==> src/rtl/lsu_bus_master.sv <==
// LSU bus initiator: one request beat and one response beat per access,
// with lane alignment, byte masks and load extension.
module lsu_bus_master #(
    parameter logic [63:0] PMEM_START = 64'h8000_0000,
    parameter int unsigned ADDR_W     = 32
) (
    input  logic              clock,
    input  logic              rst_n,
    input  logic              load_i,
    input  logic              store_i,
    input  logic [2:0]        funct3_i,
    input  logic [63:0]       addr_i,
    input  logic [63:0]       sdata_i,
    output logic              stall_o,
    output logic              done_o,
    output logic [63:0]       ldata_o,
    output logic              misalign_o,
    output logic              req_valid_o,
    input  logic              req_ready_i,
    output logic              req_we_o,
    output logic [ADDR_W-1:0] req_addr_o,
    output logic [63:0]       req_wdata_o,
    output logic [7:0]        req_wmask_o,
    input  logic              rsp_valid_i,
    input  logic [63:0]       rsp_rdata_i,
    output logic              rsp_ready_o
);

    typedef enum logic [1:0] {IDLE, REQ, WAIT, DONE} state_t;

    state_t      state, state_nx;
    logic [2:0]  off_q;
    logic [2:0]  f3_q;
    logic        mis_q;
    logic [63:0] ldata_q;

    logic        op_any;
    logic        accept;
    logic        is_st;
    logic        mis_now;
    logic [2:0]  align_m;
    logic [7:0]  bmask;
    logic [63:0] diff;
    logic [63:0] lane;
    logic [63:0] ld_ext;
    logic        unused_hi;

    assign op_any    = load_i | store_i;
    assign accept    = (state == IDLE) && op_any;
    assign is_st     = store_i & ~load_i;
    assign diff      = addr_i - PMEM_START;
    assign unused_hi = ^diff[63:ADDR_W];
    assign mis_now   = |(addr_i[2:0] & align_m);
    assign lane      = rsp_rdata_i >> {off_q, 3'b000};

    // Per-size alignment mask and byte-enable pattern before lane shift
    always_comb begin
        align_m = 3'b000;
        bmask   = 8'h01;
        unique case (funct3_i[1:0])
            2'd0: begin align_m = 3'b000; bmask = 8'h01; end
            2'd1: begin align_m = 3'b001; bmask = 8'h03; end
            2'd2: begin align_m = 3'b011; bmask = 8'h0F; end
            2'd3: begin align_m = 3'b111; bmask = 8'hFF; end
        endcase
    end

    // Pick the addressed bytes and sign/zero extend to 64 bits
    always_comb begin
        ld_ext = lane;
        unique case (f3_q[1:0])
            2'd0: ld_ext = f3_q[2] ? {56'd0, lane[7:0]}
                                   : {{56{lane[7]}}, lane[7:0]};
            2'd1: ld_ext = f3_q[2] ? {48'd0, lane[15:0]}
                                   : {{48{lane[15]}}, lane[15:0]};
            2'd2: ld_ext = f3_q[2] ? {32'd0, lane[31:0]}
                                   : {{32{lane[31]}}, lane[31:0]};
            2'd3: ld_ext = lane;
        endcase
    end

    // Access sequencing: accept, request beat, response beat, completion
    always_comb begin
        state_nx = state;
        unique case (state)
            IDLE: if (op_any) state_nx = mis_now ? DONE : REQ;
            REQ:  if (req_ready_i) state_nx = WAIT;
            WAIT: if (rsp_valid_i) state_nx = DONE;
            DONE: state_nx = IDLE;
            default: state_nx = IDLE;
        endcase
    end

    // State register
    always_ff @(posedge clock or negedge rst_n) begin
        if (!rst_n) state <= IDLE;
        else        state <= state_nx;
    end

    // Latch the access on accept; capture extended read data on response
    always_ff @(posedge clock or negedge rst_n) begin
        if (!rst_n) begin
            off_q       <= 3'd0;
            f3_q        <= 3'd0;
            mis_q       <= 1'b0;
            ldata_q     <= 64'd0;
            req_we_o    <= 1'b0;
            req_addr_o  <= '0;
            req_wdata_o <= 64'd0;
            req_wmask_o <= 8'd0;
        end else if (accept) begin
            off_q       <= addr_i[2:0];
            f3_q        <= funct3_i;
            mis_q       <= mis_now;
            ldata_q     <= 64'd0;
            req_we_o    <= is_st;
            req_addr_o  <= {diff[ADDR_W-1:3], 3'b000};
            req_wdata_o <= is_st ? (sdata_i << {addr_i[2:0], 3'b000}) : 64'd0;
            req_wmask_o <= is_st ? (bmask << addr_i[2:0]) : 8'd0;
        end else if (state == WAIT && rsp_valid_i && !req_we_o) begin
            ldata_q     <= ld_ext;
        end
    end

    assign req_valid_o = (state == REQ);
    assign rsp_ready_o = (state == WAIT);
    assign done_o      = (state == DONE);
    assign misalign_o  = (state == DONE) && mis_q;
    assign ldata_o     = ldata_q;
    assign stall_o     = rst_n && op_any && (state != DONE);

endmodule

==> config.mk <==
export PLATFORM = asap7
export DESIGN_NAME = lsu_bus_master
export DESIGN_NICKNAME = d
export VERILOG_FILES = /design/src/rtl/lsu_bus_master.sv
export SDC_FILE = /design/constraint.sdc
export NUM_CORES = 1
export LEC_CHECK = 0
export BUFFER_PORTS_ARGS = -buffer_cell BUFx2_ASAP7_75t_R
export CAP_MARGIN = 10
export CORE_MARGIN = 2
export CORE_UTILIZATION = 54
export CORNER = TC
export CTS_CLUSTER_DIAMETER = 10
export CTS_CLUSTER_SIZE = 30
export DETAILED_ROUTE_END_ITERATION = 8
export PLACE_DENSITY = 0.82
export SLEW_MARGIN = 20
export SYNTH_ARGS = -nofsm -noshare
export SYNTH_HDL_FRONTEND = slang
export SYNTH_SLANG_ARGS = --single-unit
==> constraint.sdc <==
# times in ps, capacitances in fF
create_clock -name clock -period 315 [get_ports clock]
set_input_delay 63 -clock clock [delete_from_list [all_inputs] [get_ports clock]]
set_output_delay 63 -clock clock [all_outputs]
set_load 2 [all_outputs]
==> impl.org, run 1 <==
** Run status
- The run finished with clean final reports.

** Route
- After detailed routing, the number of remaining DRC violations is 0.
- Routed wirelength normalized by instance count :: 2.580 µm
- The first detailed-routing pass ran for 4 iterations.
- After the first detailed-routing iteration, the DRC count stood at 608.
- Sum of routed wire length over all layers :: 5106 µm
- The routed layout has 14940 vias.
- The detail route stage leaves a number of antenna-violating nets equal to 0.
- Vias/cell :: 7.550

** Power
- For this design the static power due to leakage is 156.9 nW.
- Overall power consumption :: 0.003848 W
- For this design the ratio of total power to cell area is 18120 nW/µm².
- Combinational power share :: 59.3%
- For this design the total switching power over the nets is 0.001657 W.
- In this run, the clock network consumes 14.5% of the power.
- Flop pwr share :: 26.2%
- Worst vdd rail ir drop :: 7.536 mV
- The internal power of the cells totals 0.002190 W.
- Switching share of power :: 43.07%

** CTS
- TritonCTS built the clock tree.
- Clock tree synthesis found a total of 175 sinks.
- After clock tree synthesis, the clock-pin slew on the worst setup and hold paths is 20 ps.
- Insertion delay of the later-clocked pin in the worst-skew pair :: 86 ps
- Number of buffers on the longest clock path :: 2
- CTS built an H-tree with a depth of 4.
- Cell at the root of the clock tree :: BUFx4
- TritonCTS buffer count :: 17

** Yosys
- Mapped Area :: 170.5 µm²
- Leading register cell type out of synthesis :: DFFASRHQNx1
- For this run, the number of Yosys warnings is 1.
- For this run, the register share of the synthesized area comes to 38.90%.
- Distinct cell type count after synthesis :: 34
- Top-area cell type share of the netlist area :: 38.90%
- By area the synthesized netlist is led by DFFASRHQNx1 39%, AO21x1 8.7%, AND2x2 7.7%.
- In this run the mean area of a mapped cell was 0.1275 µm².
- Of all flip-flops after synthesis, the portion carrying an async set or reset was 100.0%.
- Cell accounting for the most synthesized area :: DFFASRHQNx1
- In this run, synthesis produced a sequential element count of 175.
- Count of mapped cells out of synthesis :: 1338

** Layout
- The repair_antennas step left the layout with diodes totalling 0.
- Cells fill 68.33% of the core in the end.
- Leading cell type in the layout, fill and taps excluded :: BUFx2
- The finished cells cover 212.4 µm².
- Once layout is complete, the cells apart from fillers number 1979.
- Cells with a size suffix above 1 make up 39.16% of the layout.
- Most frequent cells in the layout :: 349 x BUFx2, 216 x INVx1, 175 x DFFASRHQNx1, 175 x TIEHIx1, 170 x AO21x1
- Area overhead of the layout relative to synthesis :: 24.55%
- The net count of the finished layout is 2037.

** Floorplan
- Number of ports placed on the die boundary :: 375
- Row generation in the floorplan step produced 65 rows.
- Core region area :: 310.8 µm²
- In this run the horizontal extent of the chip is 21.77 µm.
- Y dimension of the die :: 21.77 µm
- The initial utilization of the core area, before any placement, comes to 54.86%.
- The die covers 474.0 µm².

** STA
- Final setup TNS :: 0 ps
- Minimum clock period :: 314.9 ps
- Actual slew at the worst max-slew pin :: 169.8 ps
- The max-slew violation count came to 0.
- Setup repair after global routing could not meet its margin everywhere.
- Across the routed clock network, the largest skew measured is 5.375 ps.
- Final worst-path cycle share :: 99.97%
- The final count of hold timing violations is 0.
- Max transition margin :: 46.95%
- Final number of setup-violating endpoints :: 0
- For this run, the top clock speed supported by timing is 3176 MHz.

** Placed design
- Detailed placement ended at an HPWL of 3964 µm.
- Summing all placed instances gives a cell area of 204.8 µm².
- In this run, placement finished with an instance count of 1933.
- RePlAce Congestion :: 0.6033
- Buffers added on ports :: 339

** GRT
- GRT Util Overall :: 12.58%
- The via count of the first global-routing pass is 13410.
- Largest net degree at the start of global routing :: 139
- Wire length of the first global-routing pass :: 7611 µm
- For this run the aggregate overflow at the end of global routing stands at 0.

** Flow run
- Max Cap Viol :: 0

** Critical path
- Worst EP arrival :: 393 ps
- The worst setup path is launched from a flip-flop.
- The worst setup path is captured at a flip-flop.
- The worst setup path is of the reg2reg kind.
- At the worst endpoint, the required time is 393 ps.
- Maximum fanout count along the critical path :: 16

** Worst hold path
- Classification of the worst-slack hold path :: in2reg
## cell families after synthesis
logic type	share of synthesized area (%)
compound gates	32.98
buf+inv	10.84
flops	38.90
other cells	0.05130
simple gates	17.23
## layout make-up
class | count | area [µm²]
Fill cell | 1640 | 98.43
Multi-Input combinational cell | 830 | 85.69
Sequential cell | 175 | 66.34
Timing Repair Buffer | 414 | 32.86
Inverter | 220 | 9.681
Tie cell | 178 | 7.786
Tap cell | 130 | 3.791
Clock buffer | 19 | 3.645
Clock inverter | 13 | 2.624
## what timing repair did
item,in CTS,in global routing
setup buffers,2,2
endpoints found under the setup margin,3,35
hold endpoints to repair,12,0
resized for setup,0,3
hold buffers,10,0
## metrics by stage
stage	hold WS, ps	worst slack [ps]
after floorplan	41.84	21.58
after global placement	57.11	10.74
after detailed placement	57.06	7.562
after CTS	3.266	3.795
after global routing	0.5449	-5.419
final	5.265	0.1091
## metal layers
metal | part of all wire [%] | routed length, µm | track usage [%] | vias to the layer above
M1 | - | - | - | 5370
M2 | 29 | 1493 | 25.59 | 7895
M3 | 47 | 2393 | 24.58 | 1397
M4 | 17 | 874 | 6.591 | 275
M5 | 6.8 | 345 | 5.145 | 2
M6 | 0 | 0 | 0 | 2
M7 | 0 | 0 | 0 | -
## state kept, by name, summed over array words and instances (netlist names)
| register | flops |
|---|---|
| mis_q | 1 |
| req_addr_o | 29 |
| off_q | 3 |
| req_wmask_o | 8 |
| state | 2 |
| ldata_o | 64 |
| req_we_o | 1 |
| f3_q | 3 |
| req_wdata_o | 64 |
## worst paths after layout
path,from,endpoint,slack (ps),depth (start not counted)
worst max-delay path,off_q[1],ldata_o[61],0.1,8
worst min-delay path,sdata_i[12],req_wdata_o[20],5,3
worst max register to register,off_q[1],ldata_o[61],0.1,8
worst min register to register,req_wdata_o[48],req_wdata_o[48],58,1
max in group asynchronous,rst_n,ldata_o[63],236,2
min in group asynchronous,rst_n,req_wdata_o[40],10,2
## cell usage after synthesis, types with 3 or more instances
library cell	count
BUFx2	87
BUFx6f	6
AND3x1	37
NOR2x1	28
DFFASRHQNx1	175
OA211x2	48
NAND2x1	81
AO22x1	45
OR2x2	10
INVx1	217
OAI22x1	23
OR3x1	19
OA22x2	17
AO221x1	37
AO32x1	36
AOI21x1	39
AO21x1	170
INVx2	3
AOI211x1	15
OA21x2	43
OAI21x1	20
BUFx3	17
AND2x2	151
## power groups by stage
stage	sequential, W	combinational [W]	clock (W)
after detailed placement	0.00103	0.00224	0
final	0.00101	0.00228	0.000557
after floorplan	0.00101	0.00171	0
after global routing	0.00102	0.00238	0.000581
after global placement	0.00102	0.00222	0
after CTS	0.00101	0.00226	0.000560
## worst max-delay path, stage by stage, from the launching register on
cell	delay, ps
DFFASRHQNx1	61
BUFx6f	27
AND2x2	26
AO21x1	25
AO32x1	35
OR2x2	26
AO221x2	43
BUFx6f	27
OA22x2	30
Power figures use the tool's default switching activity.
==> run 2, diff against run 1 <==
Settings changed: ABC_AREA set to 1, CORE_UTILIZATION 54 to 55, REMOVE_ABC_BUFFERS set to 1.
==> run 2 against run 1 <==
The run now ends with setup timing unresolved. Area after synthesis rose by 12%. Maximum frequency decreased by 0.89%. Wire length is 3.9% higher. Hold slack gained 3.2 ps. Combinational power increased by 21%. First-iteration DRC count fell by 31%. Clock power shrank 0.9%. Total power up 12%. Global-route usage shrank 0.31 points. Via count increased by 6.8%. Cell count grew 13%. Largest cell class unchanged.
==> impl.org, run 2 <==
** STA
- Min setup slack post-route :: -2.713 ps
- Unrepaired setup endpoints after global routing :: yes
- The final count of hold timing violations was 0.
- Final setup TNS :: -4.801 ps
- Minimum clock period :: 317.7 ps
- The clock arrives with 7.609 ps of skew.
- Final worst-path cycle share :: 100.9%
- Hold WS :: 8.438 ps
- Actual slew at the worst max-slew pin :: 165.7 ps
- Max-slew violation count :: 0
- F_max :: 3147 MHz
- Max transition margin :: 48.23%
- Setup violations remaining at the end of the flow were counted as 2.

** Layout
- Leading cell type in the layout, fill and taps excluded :: BUFx2
- The number of antenna diodes in the final layout is 0.
- For this run, the post-layout net count is 2282.
- The area growth from synthesis to layout is 23.06%.
- Leaving out fill and tap cells, the most frequent cells in the layout are 378 x BUFx2, 235 x NAND2x1, 229 x INVx1.
- Proportion of layout cells with a drive suffix above 1 :: 27.89%
- Cells fill 68.99% of the core in the end.

** Power
- Worst vdd rail ir drop :: 7.212 mV
- Leakage component of the power :: 171.2 nW
- Power density over cell area :: 18350 nW/µm²

** Route
- Sum of routed wire length over all layers :: 5307 µm
- The count of nets left with antenna violations once routing finished came out at 0.
- Number of iterations in the first detailed-routing pass :: 4
- Routed wirelength normalized by instance count :: 2.380 µm
- After detailed routing, the M3 layer carries 2414 µm of wire.
- Wl on M2 :: 1577 µm
- Vias/cell :: 7.154
- Detailed-routed wire length on M4 :: 913 µm
- The detailed router finished its first iteration with 418 violations.
- For this block, the via count after detailed routing is 15950.
- DRC violation count after routing :: 0

** Yosys
- Mapped Area :: 190.7 µm²
- After Yosys synthesis, XOR and XNOR cells account for 0% of the synthesized area.
- The top cell type by area accounts for 34.79% of the synthesized area.
- Simple-gate share of the synthesized area :: 23.42%
- Number of synthesized register bits :: 175
- The synthesized netlist devotes 30.70% of its cell area to compound gates.
- The average instance in the mapped netlist occupies 0.1228 µm².
- Share of the yosys chip area belonging to registers :: 34.79%
- Number of synthesis warnings :: 1
- Most common cell in the netlist :: NAND2x1
- Cell accounting for the most synthesized area :: DFFASRHQNx1
- Dominant cells by area after synthesis :: DFFASRHQNx1 35%, NAND2x1 11%, OAI21x1 9.2%
- After synthesis, the netlist uses 32 different library cells.
- Count of mapped cells out of synthesis :: 1552
- Counting flops with an async set or reset pin after synthesis yields a share of 100.0%.
- Leading register cell type out of synthesis :: DFFASRHQNx1
- Adder-cell share of the synthesized area :: 0%
- Combinational family with the most area after synthesis :: compound AO/OA/AOI/OAI gates
- Cell types with the highest counts after synthesis :: 237 x NAND2x1, 235 x INVx1, 175 x DFFASRHQNx1

** Critical path
- Worst setup path start :: state[1]
- Setup slack of the worst register-to-register path :: 3 ps
- Type of element launching the critical path :: flip-flop
- At the worst endpoint, the required time is 252 ps.
- The critical path ends at req_valid_o.
- Maximum fanout count along the critical path :: 3
- Startpoint of the worst-slack reg-to-reg timing path :: state[1]
- The number of cells on the worst reg-to-reg path is 8.
- Worst r2r dst :: req_wdata_o[43]
- STA classifies the critical path endpoint as a primary output.
- CP Class :: reg2out
- For the worst setup path, the data arrival time is 255 ps.

** CTS
- Clock latency on the worst-skew pair, taken at its later pin, is 90 ps.
- TritonCTS built the clock tree.
- In this run, CTS created clock tree buffers numbering 17.
- Clock tree synthesis found a total of 175 sinks.
- The clock tree synthesis step divided the H-tree into 4 levels.
- Clock-pin slew reported for the worst setup and hold paths after clock tree synthesis :: 20 ps
- The root buffer cell chosen for the clock tree is BUFx4.
- No sink is reached through more buffers than the 2 on the longest clock path.

** Floorplan
- Measured along the y axis, the die boundary spans 22.62 µm.
- Once the floorplan was initialized, standard cells occupied 56.07% of the core.
- Placement Rows :: 68
- Area enclosed by the die boundary :: 511.6 µm²
- Number of ports placed on the die boundary :: 375
- The core region is 340.1 µm².
- From left edge to right edge, the die measures 22.62 µm.

** GRT
- Wire length of the first global-routing pass :: 7913 µm
- Largest net degree at the start of global routing :: 121
- Global routing used 12.28% of the available tracks across all layers.
- Number of global-route vias before repair :: 14540
- Remaining global-route overflow :: 0

** Placed design
- Buffers added on ports :: 339
- Detailed placement ended at an HPWL of 4105 µm.
- RePlAce Congestion :: 0.6170

** Flow run
- The tool flagged a number of max-cap violations equal to 0.

** Run status
- The checks that failed: setup timing.
- The run finished, with violations left.

** Worst hold path
- Classification of the worst-slack hold path :: in2reg
-- run 2: cell types whose count changed after synthesis, sizes merged, moves of 22 or more --
cell	delta
NOR2	+106
AO221	-29
NAND2	+156
AND2	-107
OA21	-23
OAI21	+130
OA211	-39
AO21	-22
AOI21	+66
AO22	-30
-- run 2: cell families (layout without fill, tap and decap cells) --
family	Yosys count	in the layout
compound gates	525	525
simple gates	489	489
buf+inv	361	727
flops	175	175
other cells	2	178
-- run 2: worst min path at each step --
| stage | start | end | depth (start not counted) |
|---|---|---|---|
| 6_report | addr_i[24] | req_addr_o[24] | 3 |
| 2_1_floorplan | rst_n | f3_q[0] | 0 |
| 4_1_cts | addr_i[24] | req_addr_o[24] | 3 |
| 3_3_place_gp | req_wmask_o[5] | req_wmask_o[5] | 1 |
| 5_1_grt | addr_i[16] | req_addr_o[16] | 3 |
| 3_5_place_dp | req_wdata_o[33] | req_wdata_o[33] | 1 |
-- run 2: area by class of cell --
type | instances | area [µm²]
flip-flops and latches | 175 | 66.34
well taps | 136 | 3.966
tie cells | 178 | 7.786
clock buffers | 20 | 3.791
fillers | 1806 | 105.4
multi-input cells | 1014 | 103.4
clock inverters | 12 | 1.677
inverters | 239 | 10.91
repair buffers | 456 | 36.73
-- run 2: layer usage --
layer / GRT usage, % / vias up / share of wire [%]
M7: 0 / - / 0
M2: 24.80 / 8413 / 30
M5: 5.536 / 2 / 7.5
M6: 0 / 0 / 0
M1: - / 5914 / -
M3: 23.42 / 1368 / 45
M4: 6.840 / 256 / 17
-- run 2: power breakdown --
group,total [W],internal [W],switching [W]
clock,0.000552,0.000270,0.000281
sequential,0.00101,0.000881,0.000125
combinational,0.00275,0.00106,0.00169
-- run 2: worst max-delay path, stage by stage, from the launching register on --
cell and delay, ps:
DFFASRHQNx1 65, BUFx3 28, BUFx3 21, INVx1 14, NOR2x1 12, BUFx2 24
-- run 2: timing repair --
action,in CTS,in global routing
hold buffers,42,0
resized for setup,3,11
endpoints found under the hold margin,49,0
setup buffers,5,1
setup endpoints to repair,2,46
-- run 2: through the flow --
step / area (µm²) / total power (W) / setup slack [ps] / instances
after detailed placement: 225.0 / 0.003722 / 5.263 / 2150
after global placement: 225.0 / 0.003689 / 11.23 / 2150
final: 234.6 / 0.004306 / -2.713 / 2230
after CTS: 234.0 / 0.004297 / -2.577 / 2229
after floorplan: 187.9 / 0.002979 / -663.8 / 1606
after global routing: 234.6 / 0.004473 / -12.74 / 2230
==> run 3, diff against run 2 <==
Settings changed: CORE_ASPECT_RATIO set to 0.6, CORE_MARGIN 2 to 1.
==> run 3 against run 2 <==
The run still ends with setup timing unresolved. Combinational power rose by 2%. Critical path depth rose by 3. Flip-flop and latch count did not move.
==> impl.org, run 3 (synthesis gave the netlist of run 2 again) <==
** Route
- For this run, the detailed router's first-pass iteration total came to 6.
- Detailed-routed wire length on M4 :: 785 µm
- In the final routing, the length of wire on M2 measures 1687 µm.
- Detail Route Antenna Nets :: 0
- The first routing iteration left 447 violations.
- DRC violation count after routing :: 0
- The routed design has 5085 µm of wire.
- The detailed router placed 16220 vias in this run.
- Vias/cell :: 7.449
- Wire segments on M3 add up to 2320 µm in the final route.
- After detailed routing, the average wire length per cell comes to 2.336 µm.

** Critical path
- Worst EP arrival :: 400 ps
- Type of element launching the critical path :: flip-flop
- Grouping stages by cell kind, the critical path spends the most delay in compound AO/OA/AOI/OAI gates.
- On the critical path, the stage with the largest delay is an instance of DFFASRHQNx1.
- Chain of cells forming the critical path :: BUFx10 -> BUFx10 -> NAND2x1 -> AOI21x1 -> OAI21x1 -> OAI21x1 -> OAI21x1 -> NAND2x1
- Data required time of the critical path :: 384 ps
- In this design, the stage delay of the slowest critical-path cell is 73 ps.
- Sum of buffers and inverters on the critical path :: 2
- CP endpoint kind :: flip-flop
- Of all nets on the critical path, the largest fanout is 41.
- CP Class :: reg2reg
- The endpoint identified for the worst register-to-register timing path is ldata_o[37].
- Across all register-to-register paths, the minimum setup slack is -16 ps.
- The most numerous cell type found on the critical path is OAI21x1.
- For the worst flop-to-flop path, the logic depth is 8.
- The startpoint identified for the worst register-to-register timing path is off_q[0].
- The critical path crosses 8 cells after its start point.

** Power
- Power spread over the standard cell area amounts to 19260 nW/µm².
- Worst vdd rail ir drop :: 8.435 mV
- For this design the static power due to leakage is 176.0 nW.

** STA
- Hold violation total from the final report :: 0
- Max transition margin :: 53.51%
- Worst Skew :: 8.250 ps
- Final worst-path cycle share :: 105.1%
- Static timing analysis puts the maximum clock frequency at 3021 MHz.
- Setup repair after global routing could not meet its margin everywhere.
- Final number of setup-violating endpoints :: 19
- At the pin with the least slew margin, the transition time is 148.8 ps.
- Hold is met by 4.347 ps.
- Min setup slack post-route :: -16.02 ps
- After layout, the minimum clock period comes to 331.0 ps.
- Max-slew violation count :: 0

** CTS
- The tree is rooted in a BUFx8.
- The clock drives 175 sinks.
- The clock tree synthesis step divided the H-tree into 4 levels.
- Number of buffers on the longest clock path :: 2
- TritonCTS buffer count :: 17
- TritonCTS built the clock tree.
- Clock-pin slew reported for the worst setup and hold paths after clock tree synthesis :: 16 ps
- At the later pin of the worst-skew pair, clock insertion delay measures 82 ps.

** Layout
- Non-filler cells, final :: 2177
- Final net count :: 2259
- Fill cells in the final layout number 1731.
- Final core utilization :: 69.00%
- Leading cell type in the layout, fill and taps excluded :: BUFx2
- The area growth from synthesis to layout is 24.16%.
- In the final layout, the share of cells above drive strength 1 is 27.47%.
- Ant diodes :: 0
- Most frequent cells in the layout :: 351 x BUFx2, 230 x INVx1, 228 x NAND2x1

** Placed design
- In this run, placement finished with an instance count of 2117.
- RePlAce Congestion :: 0.6084
- Buffers added on ports :: 339
- Detailed-placement wirelength estimate :: 3751 µm

** Floorplan
- For this configuration, the core starts out at a cell density of 55.57%.
- The core region is 343.1 µm².
- Y dimension of the die :: 16.42 µm
- Area enclosed by the die boundary :: 427.6 µm²
- During I/O placement, the number of pins put on the boundary was 375.
- Placement Rows :: 53
- Die boundary width :: 26.04 µm

** GRT
- Largest net degree at the start of global routing :: 176
- After global routing the overflow that remains totals 0.
- The via count of the first global-routing pass is 14630.
- Wire length of the first global-routing pass :: 7607 µm
- For this run, the total global-route usage over all layers was measured as 13.97%.

** Run status
- Violated checks :: setup timing
- The flow ran to the end, but the final reports show violations.

** Worst hold path
- The tightest min-delay check is of the in2reg type.
- The worst hold path passes through 2 cells.
- Hold wc startpoint :: addr_i[3]
- Worst hold path endpoint :: req_addr_o[3]

** Flow run
- The tool flagged a number of max-cap violations equal to 0.
## run 3: how the worst max path moves through the flow
stage	from	endpoint	slack, ps
final	off_q[0]	ldata_o[37]	-16
after global routing	off_q[0]	ldata_o[33]	-12
after CTS	state[1]	req_wdata_o[7]	0.6
after detailed placement	off_q[0]	ldata_o[18]	-13
after global placement	off_q[0]	ldata_o[29]	-5
after floorplan	state[0]	ldata_o[11]	-664
## run 3: metal layers
metal / GRT usage, % / vias up
M3: 26.23 / 1498
M6: 0 / 2
M2: 33.91 / 8553
M4: 4.319 / 294
M5: 4.505 / 2
M7: 0 / -
M1: - / 5868
## run 3: metrics by stage
step           instance area [µm²]  setup slack (ps)  total power [W]  setup TNS (ps)
6_report                     236.7            -16.02         0.004559          -133.3
5_1_grt                      236.7            -12.16         0.004713          -237.1
4_1_cts                      233.0            0.5521         0.004487               0
3_5_place_dp                 223.6            -13.41         0.003726          -113.3
3_3_place_gp                 223.6            -5.043         0.003693          -18.15
2_1_floorplan                187.9            -663.8         0.002979          -81380
## run 3: what timing repair did
item	4_1_cts	5_1_grt
resized for setup	4	31
setup buffers	3	7
endpoints found under the hold margin	1	18
hold buffers	1	12
pin swaps	1	2
setup endpoints to repair	47	50
cloned	1	3
## run 3: cell type report
| class | count | area (µm²) | share of cell area (%) |
|---|---|---|---|
| tie cells | 178 | 7.786 | 3.289 |
| repair buffers | 433 | 36.07 | 15.24 |
| clock buffers | 18 | 5.511 | 2.328 |
| well taps | 106 | 3.091 | 1.306 |
| clock inverters | 14 | 3.062 | 1.293 |
| flip-flops and latches | 175 | 66.34 | 28.02 |
| multi-input cells | 1014 | 104.0 | 43.91 |
| inverters | 239 | 10.91 | 4.607 |
## run 3: power breakdown
part           internal, W  total (W)  switching (W)
registers         0.000883    0.00101       0.000128
logic              0.00109    0.00281        0.00172
clock network     0.000405   0.000740       0.000335
